$ cat config.mk
export PLATFORM = ihp-sg13g2
export DESIGN_NAME = lut8_cfg_writer
export DESIGN_NICKNAME = d
export VERILOG_FILES = /design/src/rtl/lut8_cfg_pkg.sv /design/src/rtl/lut8_cfg_shadow.sv /design/src/rtl/lut8_cfg_writer.sv
export SDC_FILE = /design/constraint.sdc
export NUM_CORES = 1
export LEC_CHECK = 0
export BUFFER_PORTS_ARGS = -buffer_cell sg13g2_buf_2
export CELL_PAD_IN_SITES_DETAIL_PLACEMENT = 0
export CELL_PAD_IN_SITES_GLOBAL_PLACEMENT = 2
export CORE_MARGIN = 20
export CORE_UTILIZATION = 25
export DETAILED_ROUTE_END_ITERATION = 8
export PLACE_DENSITY_LB_ADDON = 0.08
export SYNTH_ARGS = -nofsm -noshare
export SYNTH_HDL_FRONTEND = slang
export SYNTH_SLANG_ARGS = --single-unit
$ cat constraint.sdc
create_clock -name CLK -period 21.5 [get_ports CLK]
set_input_delay 1.075 -clock CLK [delete_from_list [all_inputs] [get_ports CLK]]
set_output_delay 1.075 -clock CLK [all_outputs]
set_load 0.05 [all_outputs]
$ cat src/rtl/lut8_cfg_pkg.sv
// lut8_cfg_pkg: shared states, sizes and byte-slot mapping
// for the run-time LUT8 table writer.
package lut8_cfg_pkg;

   localparam int NBYTES = 32;
   localparam int CNT_W  = 5;
   localparam int TBL_W  = 256;

   typedef enum logic [1:0] {
      IDLE,
      LOAD,
      CHECK,
      COMMIT
   } state_t;

   // LSB-first: byte k lands in slot k; otherwise in slot 31-k.
   function automatic logic [CNT_W-1:0] byte_slot(
      input logic [CNT_W-1:0] idx,
      input bit               lsb_first
   );
      return lsb_first ? idx : ~idx;
   endfunction

endpackage

$ cat src/rtl/lut8_cfg_shadow.sv
// lut8_cfg_shadow: byte-addressed 256-bit staging register.
// nxt_o is the table including any byte written this cycle.
module lut8_cfg_shadow
   import lut8_cfg_pkg::*;
#(
   parameter bit LSB_FIRST = 1'b1
) (
   input  logic             clk_i,
   input  logic             rst_i,
   input  logic             we_i,
   input  logic [CNT_W-1:0] idx_i,
   input  logic [7:0]       din_i,
   output logic [TBL_W-1:0] nxt_o
);

   logic [TBL_W-1:0] tbl_q;
   logic [TBL_W-1:0] tbl_d;
   logic [CNT_W-1:0] slot;

   always_comb begin
      tbl_d = tbl_q;
      slot  = byte_slot(idx_i, LSB_FIRST);
      if (we_i) begin
         tbl_d[{slot, 3'b000} +: 8] = din_i;
      end
   end

   always_ff @(posedge clk_i or posedge rst_i) begin
      if (rst_i) begin
         tbl_q <= '0;
      end else begin
         tbl_q <= tbl_d;
      end
   end

   assign nxt_o = tbl_d;

endmodule

$ cat src/rtl/lut8_cfg_writer.sv
// lut8_cfg_writer: streams a 256-bit LUT8 table in, commits it atomically.
// Define LUT8_CFG_WRITER_CHECKSUM_EN to require a trailing XOR checksum byte.
module lut8_cfg_writer
   import lut8_cfg_pkg::*;
#(
   parameter logic [TBL_W-1:0] INIT      = '0,
   parameter bit               LSB_FIRST = 1'b1
) (
   input  logic       CLK,
   input  logic       RESET,
   input  logic       START,
   input  logic [7:0] DIN,
   input  logic       DIN_VLD,
   output logic       DIN_RDY,
   output logic       BUSY,
   output logic       DONE,
   output logic       ERR,
   input  logic [7:0] I,
   output logic       F
);

   state_t           state_q;
   logic [CNT_W-1:0] cnt_q;
   logic [TBL_W-1:0] act_q;
   logic [TBL_W-1:0] shd_nxt;
   logic             rdy_q;
   logic             busy_q;
   logic             done_q;
   logic             f_q;
   logic             ld_xfer;
`ifdef LUT8_CFG_WRITER_CHECKSUM_EN
   logic [7:0]       xor_q;
   logic             err_q;
`endif

   assign ld_xfer = (state_q == LOAD) & DIN_VLD & rdy_q;

   lut8_cfg_shadow #(
      .LSB_FIRST(LSB_FIRST)
   ) u_shadow (
      .clk_i(CLK),
      .rst_i(RESET),
      .we_i (ld_xfer),
      .idx_i(cnt_q),
      .din_i(DIN),
      .nxt_o(shd_nxt)
   );

   always_ff @(posedge CLK or posedge RESET) begin
      if (RESET) begin
         state_q <= IDLE;
         cnt_q   <= '0;
         act_q   <= INIT;
         rdy_q   <= 1'b0;
         busy_q  <= 1'b0;
         done_q  <= 1'b0;
         f_q     <= INIT[0];
`ifdef LUT8_CFG_WRITER_CHECKSUM_EN
         xor_q   <= '0;
         err_q   <= 1'b0;
`endif
      end else begin
         done_q <= 1'b0;
         f_q    <= act_q[I];
`ifdef LUT8_CFG_WRITER_CHECKSUM_EN
         err_q  <= 1'b0;
`endif
         unique case (state_q)
            IDLE: begin
               if (START) begin
                  state_q <= LOAD;
                  cnt_q   <= '0;
                  rdy_q   <= 1'b1;
                  busy_q  <= 1'b1;
`ifdef LUT8_CFG_WRITER_CHECKSUM_EN
                  xor_q   <= '0;
`endif
               end
            end
            LOAD: begin
               if (ld_xfer) begin
                  cnt_q <= cnt_q + 1'b1;
`ifdef LUT8_CFG_WRITER_CHECKSUM_EN
                  xor_q <= xor_q ^ DIN;
                  if (cnt_q == CNT_W'(NBYTES - 1)) begin
                     state_q <= CHECK;
                  end
`else
                  // Registered outputs: table swaps on entry to COMMIT.
                  if (cnt_q == CNT_W'(NBYTES - 1)) begin
                     state_q <= COMMIT;
                     rdy_q   <= 1'b0;
                     done_q  <= 1'b1;
                     act_q   <= shd_nxt;
                  end
`endif
               end
            end
            CHECK: begin
`ifdef LUT8_CFG_WRITER_CHECKSUM_EN
               if (DIN_VLD & rdy_q) begin
                  rdy_q <= 1'b0;
                  if (DIN == xor_q) begin
                     state_q <= COMMIT;
                     done_q  <= 1'b1;
                     act_q   <= shd_nxt;
                  end else begin
                     state_q <= IDLE;
                     busy_q  <= 1'b0;
                     err_q   <= 1'b1;
                  end
               end
`else
               state_q <= IDLE;
`endif
            end
            COMMIT: begin
               state_q <= IDLE;
               busy_q  <= 1'b0;
            end
            default: state_q <= IDLE;
         endcase
      end
   end

   assign DIN_RDY = rdy_q;
   assign BUSY    = busy_q;
   assign DONE    = done_q;
   assign F       = f_q;
`ifdef LUT8_CFG_WRITER_CHECKSUM_EN
   assign ERR     = err_q;
`else
   assign ERR     = 1'b0;
`endif

endmodule

After elaboration in Yosys (flattened, before gate mapping) --
Cells that the tools add are included.
Storage, ports and cells: register bits after elaboration 523, output and inout bits 5, logic and storage cells 50, input bits 20
Cells by class: eq/ne operators 7, $lt $le $gt $ge 1, shift-type cells 2, add/subtract/negate cells 2, mux-type cells 19, bitwise gates (word level) 2, reductions and logical operators 9
Operator list (count):
- $bwmux 256 | 1
- $mux 256 | 1
- $shift 8x10->256 const A | 1
- $shiftx 8x10->256 | 1
- $mux 5 | 2
- $neg 8->10 | 1
- $pmux 5 s2 | 1
- $lt 8x9->1 const B | 1
- $reduce_and 3->1 | 3
- $bmux 1 s8 | 1
- $mux 1 | 7
- $mux 2 | 3
- $pmux 2 s3 | 1
- $add 5x1->5 const B | 1
- $eq 5x5->1 const B | 1
- $eq 2x2->1 const B | 2
- $ne 2x2->1 const B | 2
- $pmux 1 s2 | 2
- $reduce_and 4->1 | 1
- $reduce_bool 2->1 | 2
- $and 1x1->1 | 2
- $eq 2x1->1 const B | 1
- $logic_not 2->1 | 1
- $ne 2x1->1 const B | 1
- 2 further kinds | 2

Longest topological paths before layout --
Gate-level depths: netlist (run 1).
word-level depth 5, depth in mapped cells 12, mapped depth without buffers 6

Modules after synthesis --
A second synthesis (run 1) with hierarchy kept.
Unflattened totals: cell total of the unflattened synthesis 1471, area total of the unflattened synthesis 41781.5 um2
Modules (own cells, without submodules):
- lut8_cfg_writer | cells each 839, area each 23349.0 um2, sequential area each 13080.0 um2, times used 1
- lut8_cfg_shadow | cells each 632, area each 18432.5 um2, sequential area each 12541.1 um2, times used 1

Least setup slack after synthesis (run 1) --
No wires, ideal clock.
path kind in2reg, start point in I[2], end point reg f_q (netlist: F), path slack 19.151 ns, data required time 21.376 ns, arrival 2.226 ns, cell stages on the path 8, path buffers 2, cells stage by stage buf_4 -> buf_2 -> mux4_1 -> a22oi_1 -> a21oi_1 -> nor4_1 -> nor3_1 -> or4_1
On the way: longest elaborated chain between the ends 2
Ends and longest elaborated chain:
- start, declared | RTL line lut8_cfg_writer.sv:18 | input logic [7:0] I,
- $bmux 1 s8 | RTL line lut8_cfg_writer.sv:64 | f_q <= act_q[I];
- $mux 1 (implied by the code) | RTL line lut8_cfg_writer.sv:64
- end signal, assigned | RTL line lut8_cfg_writer.sv:57 | f_q <= INIT[0];
- end signal, assigned | RTL line lut8_cfg_writer.sv:64
- end, declared | RTL line lut8_cfg_writer.sv:29 | logic f_q;
Every way passes these cells. The select of a mux whose other input is x is not followed. A chain may end at the register's enable or synchronous reset.

Worst setup path in the final report (run 1) --
start point in DIN_VLD, end point reg act_q[8]
On the way: longest elaborated chain between the ends 3, elaborated cells on any way between the ends 4
Ends and longest elaborated chain:
- start, declared | RTL line lut8_cfg_writer.sv:13 | input logic DIN_VLD,
- $and 1x1->1 (*) (2 in series) | RTL line lut8_cfg_writer.sv:36 | assign ld_xfer = (state_q == LOAD) & DIN_VLD & rdy_q;
- $reduce_and 3->1 (no line) or $mux 256 (tied branches)
- end signal, assigned | RTL line lut8_cfg_writer.sv:94 | act_q <= shd_nxt;
- end, declared | RTL line lut8_cfg_writer.sv:24 | logic [TBL_W-1:0] act_q;
Every way passes the cells marked *; elsewhere a longest branch is shown, timed or not.

==> impl_results.md, run 1 <==
* Setup TNS at 0 ns
* Clock-pin slew on the worst setup and hold paths at 0.03 ns
* Main synth FF type: dfrbpq_1
* Syn nets at roughly 1.6k
* GRT overflow at 0
* Overall Power at ~3000 uW
* Pre-CTS WS at 17.49 ns
* DRC viols at 0
* Switching share of power at about a fifth
* Pin count of the biggest net entering global routing at 17
* Starting DRT DRC Count at about 360
* Slew @ Worst Pin at approximately 1.6 ns
* Clk buf depth at 3
* PostCTS Resize Cnt at 0
* Worst Hold Margin at about 0.28 ns
* DRT Wirelength at about 90000 um
* H-Tree Level Count at 4
* Worst Path Class, Setup: primary input to flip-flop
* DR WL Metal4 at about 380 um
* Clock Latency Late Sink at approximately 0.34 ns
* Max Transition Viols Final at 0
* WL Metal3 at 46030 um
* Clock share of power at approximately a third
* DRT antenna net count at 0
* RSZ-0062 raised after global routing: no
* Share of layout cells above drive strength 1 at around 7.6%
* Required @ worst endpoint at 21.72 ns
* Max-cap violations at 0
* CTS tree: done
* Vias per cell at around 7
* Synth top area share at between 60% and 70%
* PwrDens at 67.25 nW/um^2
* Placer congestion estimate at about 0.46
* Synth Cell Area at roughly 40000 sq um
* # hold bufs at CTS at 0
* Metal2 WL at 43100 um
* WL per Instance at 51.20 um
* Clock Tree Root: buf_16
* Inserted Diodes at 0
* Crit path arrival time at 3.80 ns
* I/O Buffers at 23
* Failing checks: fanout limit
* Mean post-synth cell area at about 26 sq um
* Core area at about 160000 sq um
* Yosys warnings at 1
* Nets at roughly 1.8k
* Clock buffer count from CTS at approximately 80
* CP Capture Type: flip-flop
* Max-fanout violation count at 1
* Peak supply drop at between 0.0006 and 0.0007 V
* Initial antenna violation count at 0
* Comb power frac at 11.3%
* First-pass GRT wire length at around 130000 um
* Count leader, synth: dfrbpq_1
* Hold Crit Class: flip-flop to flip-flop
* Max transition margin at about a third
* Leading area contributor after synthesis: dfrbpq_1
* Die area at just under 200000 sq um
* Vias in the first global route at 14.37k
* Final Hold Fails at 0
* Die width at 445.4 um
* Status: finished, violations left
* Initial core utilization at roughly a quarter
* Highest clock rate at 278.8 MHz
* Post-route minimum period at between 3 and 4 ns
* Ranking of synthesized cells by area: dfrbpq_1 61%, mux2_1 16%, mux4_1 5.9%, o21ai_1 2.6%, nand2_1 2.5%
* Area Growth Syn to Fin at 8.620%
* Most instantiated cells after synthesis: 515 x dfrbpq_1, 372 x mux2_1, 141 x nand2_1
* # Taps at 0
* Final setup viols at 0
* CP Launch Type: primary input
* PnR worst setup slack at around 18 ns
* Clk_skew at 0.009548 ns
* Pint at 2430 uW
* Post-synthesis sequential area ratio at 61.41%
* Post-Syn Instances at about 1.6k
* P_sw at ~560 uW
* CP max FO at 8
* Post-synthesis cell type count at 36
* Post-DP HPWL at approximately 64000 um
* Leak pwr at between 7 and 8 uW
* Number of top-level pins at 25
* Share of power burned in registers at about 56%
* Via count at ~13k
* Final period util at 16.68%
* Tot GR Track Use at under 10%
* Die Span Y at 445.4 um
* Clock sink count at 515
* Postcts setup bufs at 0
* Cell row count at between 100 and 150
* First drt pass iteration count at 4
* #FFs+latches synth at a little over 500
==> path summary, 6_finish.rpt <==
check	start	to	slack, ns	cells after the start
setup / recovery	DIN_VLD	act_q[8]	17.91	13
hold / removal	act_q[55]	act_q[55]	0.28	2
setup reg to reg	DIN_RDY	act_q[8]	18.49	12
hold reg to reg	act_q[55]	act_q[55]	0.28	2
max in group asynchronous	RESET	act_q[29]	18.68	9
min in group asynchronous	RESET	u_shadow.tbl_q[147]	1.06	2
==> worst max-delay path, cell delays in order <==
cell	delay, ns
buf_2	0.05
nand2_1	0.16
or2_1	0.19
or3_1	0.27
or2_1	0.17
inv_2	0.12
buf_1	0.24
buf_1	0.27
buf_1	0.22
buf_1	0.26
buf_1	0.26
buf_1	0.29
mux2_1	0.22
==> layer usage <==
metal | global-route usage [%] | up-vias | part of all wire, %
Metal1 | - | 6377 | -
Metal4 | 0 | 0 | 0.42
Metal5 | 0 | - | 0
Metal2 | 12.75 | 6164 | 48
Metal3 | 11.05 | 45 | 51
==> power groups by stage <==
| stage | combinational (uW) | sequential (uW) | clock [uW] |
|---|---|---|---|
| 6_report | 339 | 1670 | 988 |
| 5_1_grt | 383 | 1690 | 1030 |
| 4_1_cts | 350 | 1670 | 994 |
| 3_5_place_dp | 350 | 1680 | 0 |
| 3_3_place_gp | 347 | 1680 | 0 |
| 2_1_floorplan | 259 | 1710 | 0 |
==> flip-flops by register name, summed over array words and instances, names as in the netlist <==
| register | cells |
|---|---|
| DIN_RDY | 1 |
| state_q | 2 |
| DONE | 1 |
| u_shadow.tbl_q | 248 |
| BUSY | 1 |
| cnt_q | 5 |
| act_q | 256 |
| F | 1 |
==> cells in the final DEF, fill, tap and decap left out, types with 3 or more instances in the layout <==
cell,instances
nor4_1,5
a21o_1,3
dfrbpq_1,515
buf_16,98
mux2_1,372
nand3_1,7
nand2_2,4
or3_1,3
nand2_1,141
nor2_1,18
nor3_1,11
a21oi_1,11
a22oi_1,52
nand3b_1,4
buf_2,23
nand2b_1,7
a221oi_1,5
inv_1,44
o21ai_1,117
buf_1,195
and2_1,15
nor2b_1,14
mux4_1,64
nand4_1,5
or2_1,3
==> cell families (layout without fill, tap and decap cells) <==
kind of cell	Yosys count	after routing	share of synthesized area [%]
DFF	515	515	61.41
muxes	436	436	22.36
and+or+nand+nor	243	243	4.862
buffers and inverters	207	362	6.770
AOI/OAI and AO/OA	189	189	4.504
xor gates and xnor gates	2	2	0.07066
other	1	1	0.01767
==> cell type report <==
cell class | count | area, sq um
clock buffer | 98 | 4445
inverter | 46 | 254.0
tie | 1 | 7.258
sequential | 515 | 25230
fill | 10460 | 117700
multi-input combinational | 870 | 13070
timing repair buffer | 218 | 1624
==> metrics by stage <==
stage / instance area (sq um) / std cells / utilization [%]
after floorplan: 41090 / 1593 / -
after global placement: 40180 / 1650 / 24.75
after detailed placement: 40180 / 1650 / 24.75
after CTS: 44630 / 1748 / 27.49
after global routing: 44630 / 1748 / 27.49
final: 44630 / 1748 / 27.49
Power figures use the tool's default switching activity.
==> run 2, diff against run 1 <==
==> constraint.sdc (replaced) <==
create_clock -name CLK -period 3.6 [get_ports CLK]
set_input_delay 0.18 -clock CLK [delete_from_list [all_inputs] [get_ports CLK]]
set_output_delay 0.18 -clock CLK [all_outputs]
set_load 0.05 [all_outputs]
==> impl_results.md, run 2 (synthesis results as in run 1) <==
* Share of layout cells above drive strength 1 at 8.139% (+0.59 points)
* Clk_skew at 0.01099 ns (+0.001442 ns)
* Final Non-Filler Cells at 1757 (+0.51%)
* CP Capture Type: flip-flop
* Status: finished, violations left
* CTS tree: done
* Failing checks: fanout limit
* Layout fillers at 10.45k (-0.11%)
* Via count at 12.62k (+0.26%)
* Max-cap violations at 0 (unchanged)
* Utilization after layout at 27.57% (+0.073 points)
* Number of top-level pins at 25 (unchanged)
* Overall Power at 17880 uW (+500%)
* DRT antenna net count at 0 (unchanged)
* Placer congestion estimate at 0.4600 (+0.13%)
* Initial core utilization at 25.31% (unchanged)
* Slew @ Worst Pin at 0.8386 ns (-0.8025 ns)
* Vias in the first global route at 14.39k (+0.18%)
* H-Tree Level Count at 4 (unchanged)
* Area Growth Syn to Fin at 8.907%
* Final Hold Fails at 0 (unchanged)
* CP max FO at 8 (unchanged)
* Peak supply drop at 0.009131 V (+1400%)
* Postcts setup bufs at 0 (unchanged)
* Pin count of the biggest net entering global routing at 17 (unchanged)
* Die Span Y at 445.4 um (unchanged)
* Cells along the critical path: nand2_1, or2_1, or3_1, or2_1, inv_2, buf_8, buf_1, buf_2, buf_1, mux2_1
* Clock buffer count from CTS at 82 (unchanged)
* Initial antenna violation count at 0 (unchanged)
* Commonest cells after routing, fill and taps aside: 515 x dfrbpq_1, 372 x mux2_1, 193 x buf_1, 141 x nand2_1, 117 x o21ai_1
* Commonest non-fill, non-tap cell in the layout: dfrbpq_1
* Required @ worst endpoint at 3.82 ns (-17.90 ns)
* I/O Buffers at 23 (unchanged)
* Clock Latency Late Sink at 0.34 ns (about the same)
* Setup TNS at 0 ns (unchanged)
* Starting DRT DRC Count at 422 (+18%)
* Core area at 162300 sq um (unchanged)
* Vias per cell at 7.182 (-0.25%)
* CP max stage delay at 0.25 ns (-0.04 ns)
* Clock Tree Root: buf_16
* Placed cells at 1658 (+0.48%)
* Highest clock rate at about 470 MHz
* RSZ-0062 raised after global routing: no
* Clock sink count at 515 (unchanged)
* Worst Path Class, Setup: flip-flop to flip-flop
* Hold Crit Class: primary input to async pin
* DRC viols at 0 (unchanged)
* Biggest regs: act_q (256), u_shadow.tbl_q (248), cnt_q (5)
* Post-DP HPWL at 64050 um (+0.61%)
* Leak pwr at 7.664 uW (about the same)
* First drt pass iteration count at 4 (unchanged)
* CP max-delay cell: buf_1
* Crit path arrival time at 2.34 ns (-1.46 ns)
* Multi-input gate area at 13070 sq um (unchanged)
* Worst Hold Margin at 0.08219 ns (-0.2011 ns)
* Final period util at 59.05%
* CP Launch Type: flip-flop
* Largest Register: act_q
* Clk buf depth at 3 (unchanged)
* GRT overflow at 0 (unchanged)
* Cell row count at 106 (unchanged)
* WL per Instance at 51.32 um (+0.23%)
* Final setup viols at 0 (unchanged)
* Max-fanout violation count at 1 (unchanged)
* # Taps at 0 (unchanged)
* Tot GR Track Use at 5.958% (+0.033 points)
* Post-route minimum period at between 2 and 2.5 ns
* Die area at 198400 sq um (unchanged)
* Nets at 1763 (+0.51%)
* Max Transition Viols Final at 0 (unchanged)
* First-pass GRT wire length at 127700 um (+0.28%)
* Clock-pin slew on the worst setup and hold paths at 0.02 ns (about the same)
* PwrDens at 399.5 nW/um^2 (+490%)
* Die width at 445.4 um (unchanged)
* Max reg flops at 256 (unchanged)
* Reg2reg setup slack at 1.47 ns (-17.02 ns)
* DRT Wirelength at 90170 um (+0.74%)
* Reg area at 25230 sq um (unchanged)
* Inserted Diodes at 0 (unchanged)
* Max transition margin at 66.55% (+32 points)
## run 2: cell types whose count changed in the layout (fill, tap and decap cells not counted)
cell           change
buf_2              +8
buf_1              -2
buf_4              +1
buf_8              +1
dlygate4sd3_1      +1
inv_1              -1
inv_4              +1
## run 2: cell type report
class | instances | area share (%)
sequential | 515 | 56.38
tie | 1 | 0.01622
inverter | 46 | 0.5799
timing repair buffer | 227 | 3.881
multi-input combinational | 870 | 29.20
clock buffer | 98 | 9.935
## run 2: worst paths after layout
path / end / cells after the start / startpoint
max reg2reg: act_q[149] / 10 / DIN_RDY
min: u_shadow.tbl_q[147] / 2 / RESET
max in group asynchronous: act_q[78] / 6 / RESET
min reg2reg: state_q[0] / 1 / state_q[1]
max: act_q[149] / 10 / DIN_RDY
min in group CLK: u_shadow.tbl_q[69] / 2 / DIN[5]
## run 2: timing repair
| item | CTS | global route |
|---|---|---|
| resized for setup | 0 | 0 |
| hold buffers | 1 | 0 |
| endpoints found under the hold margin | 1 | 0 |
## run 2: worst max-delay path: cells and delay by family, from the launching register on
family,cells,cell delay [ns]
buffers and inverters,5,0.86
and+or+nand+nor,4,0.73
muxes,1,0.22
DFF,1,0.19
## run 2: report_power, final
part           switching [uW]  internal (uW)  total, uW
registers                 300           9700      10000
clock network            1910           3950       5870
logic                    1140            867       2010
total                    3350          14500      17900
## run 2: layer usage
metal   GRT usage [%]  vias up  routed length, um
Metal5              0        -                  5
Metal4              0        6                300
Metal3          11.10       49              46030
Metal2          12.84     6149              43830
Metal1              -     6415                  -
## run 2: per-stage QoR
step	setup slack [ns]	area [sq um]
finish	1.474	44740
CTS	1.394	44740
floorplan	1.003	41090
global placement	1.270	40280
global route	1.281	44740
detailed placement	1.276	40280
==> run 3, diff against run 2 <==
==> constraint.sdc (replaced) <==
create_clock -name CLK -period 2.19 [get_ports CLK]
set_input_delay 0.1095 -clock CLK [delete_from_list [all_inputs] [get_ports CLK]]
set_output_delay 0.1095 -clock CLK [all_outputs]
set_load 0.05 [all_outputs]
==> impl_results.md, run 3 (synthesis results as in run 1) <==
* Pin count of the biggest net entering global routing at 17 (unchanged)
* Overall Power at 29570 uW (+65%)
* Clock buffer count from CTS at 82 (unchanged)
* Via count at 12.88k (+2.0%)
* Clock sink count at 515 (unchanged)
* First drt pass iteration count at 4 (unchanged)
* Worst Hold Depth at 2
* Vias in the first global route at 14.69k (+2.0%)
* Max-fanout violation count at 1 (unchanged)
* Max reg flops at 256 (unchanged)
* Nets at 1825 (+3.5%)
* Clk_skew at 0.008691 ns (-0.002299 ns)
* Post-route minimum period at 1.885 ns (-0.2408 ns)
* Crit path from: DIN_RDY
* Final Hold Fails at 0 (unchanged)
* Starting DRT DRC Count at 366 (-13%)
* Final period util at 86.08% (+27 points)
* Hold Crit Class: primary input to flip-flop
* Area Growth Syn to Fin at 10.99%
* Clk buf depth at 3 (unchanged)
* Initial core utilization at 25.31% (unchanged)
* DRT Wirelength at 90080 um (-0.10%)
* PnR worst setup slack at 0.3050 ns (-1.169 ns)
* Share of layout cells above drive strength 1 at 11.43% (+3.3 points)
* Clock-pin slew on the worst setup and hold paths at 0.03 ns (about the same)
* Failing checks: fanout limit
* Die Span Y at 445.4 um (unchanged)
* Setup TNS at 0 ns (unchanged)
* Initial antenna violation count at 0 (unchanged)
* Hold path start: DIN[7]
* Largest Register: act_q
* Reg-to-Reg Start: DIN_RDY
* Clock Latency Late Sink at 0.34 ns (about the same)
* Required @ worst endpoint at 2.41 ns (-1.41 ns)
* Final setup viols at 0 (unchanged)
* DRC viols at 0 (unchanged)
* CTS tree: done
* CP Capture Type: flip-flop
* CP Launch Type: flip-flop
* Pre-CTS WS at 0.2263 ns (-1.050 ns)
* Max Transition Viols Final at 0 (unchanged)
* Inserted Diodes at 0 (unchanged)
* Worst Path Class, Setup: flip-flop to flip-flop
* DRT antenna net count at 0 (unchanged)
* # Taps at 0 (unchanged)
* DP Area at 41120 sq um (+2.1%)
* Biggest regs: act_q (256), u_shadow.tbl_q (248), cnt_q (5)
* WL per Instance at 49.52 um (-3.5%)
* Peak supply drop at 0.01186 V (+30%)
* Max-cap violations at 0 (unchanged)
* GRT overflow at 0 (unchanged)
* Slew @ Worst Pin at 0.4855 ns (-0.3531 ns)
* Number of top-level pins at 25 (unchanged)
* Layout fillers at 10.41k (-0.32%)
* Postcts setup bufs at 0 (unchanged)
* Leak pwr at 7.625 uW (-0.51%)
* Core area at 162300 sq um (unchanged)
* H-Tree Level Count at 4 (unchanged)
* Highest clock rate at 530.5 MHz (+13%)
* RSZ-0062 raised after global routing: no
* PostCTS Resize Cnt at 0 (unchanged)
* Placer congestion estimate at 0.4592 (-0.17%)
* Post-DP HPWL at 65180 um (+1.8%)
* Tot GR Track Use at 5.945% (-0.014 points)
* CP max FO at 8 (unchanged)
* Cell row count at 106 (unchanged)
* Status: finished, violations left
* Design area at 45600 sq um (+1.9%)
* First-pass GRT wire length at 128100 um (+0.29%)
* Crit path arrival time at 2.11 ns (-0.23 ns)
* PwrDens at 648.4 nW/um^2 (+62%)
* Die width at 445.4 um (unchanged)
* Die area at 198400 sq um (unchanged)
* Vias per cell at 7.079 (-1.4%)
* Commonest cells after routing, fill and taps aside: 515 x dfrbpq_1, 372 x mux2_1, 189 x buf_1, 141 x nand2_1, 117 x o21ai_1
* Worst Hold Margin at 0.07003 ns (-0.01216 ns)
* I/O Buffers at 23 (unchanged)
* Clock Tree Root: buf_16
* Commonest non-fill, non-tap cell in the layout: dfrbpq_1
* # hold bufs at CTS at 2 (+1)
* Max transition margin at 80.64% (+14 points)
* Path depth of the worst reg2reg path at 7 (-3)
run 3: cell count changes in the layout (fill, tap and decap cells not counted), sizes merged:
cell / before / now
buf: 324 / 385
dlygate4sd3: 1 / 2
run 3: critical path, stage by stage, from the launching register on:
cell and delay [ns]:
dfrbpq_1 0.19, nand2_1 0.13, nor3_1 0.38, nand2b_1 0.24, nor3_1 0.16, buf_1 0.30, mux2_1 0.24, mux2_1 0.12
run 3: area by class of cell:
class | instances | area (sq um) | share of cell area (%)
flip-flops and latches | 515 | 25230 | 55.33
multi-input cells | 870 | 13070 | 28.66
clock buffers | 98 | 4445 | 9.748
repair buffers | 289 | 2586 | 5.670
inverters | 46 | 266.7 | 0.5849
tie cells | 1 | 7.258 | 0.01592
run 3: metrics by stage:
| stage | cells | utilization, % |
|---|---|---|
| finish | 1819 | 28.09 |
| global route | 1819 | 28.09 |
| CTS | 1819 | 28.09 |
| detailed placement | 1719 | 25.33 |
| global placement | 1719 | 25.33 |
| floorplan | 1593 | - |
run 3: path summary, 6_finish.rpt:
path | to | slack (ns)
max | act_q[140] | 0.30
min | u_shadow.tbl_q[71] | 0.07
max reg2reg | act_q[140] | 0.30
min reg2reg | state_q[0] | 0.27
max in group asynchronous | act_q[2] | 1.39
min in group asynchronous | u_shadow.tbl_q[193] | 0.15
run 3: power by group:
part / internal [uW] / switching [uW] / total [uW]
clock: 6490 / 3140 / 9630
combinational: 1530 / 1920 / 3450
sequential: 16000 / 495 / 16500
run 3: per-layer routing:
layer / global-route usage (%) / routed length (um) / up-vias
Metal2: 13.03 / 44480 / 6319
Metal5: 0 / 0 / -
Metal3: 10.90 / 45320 / 25
Metal4: 0 / 274 / 0
Metal1: - / - / 6533
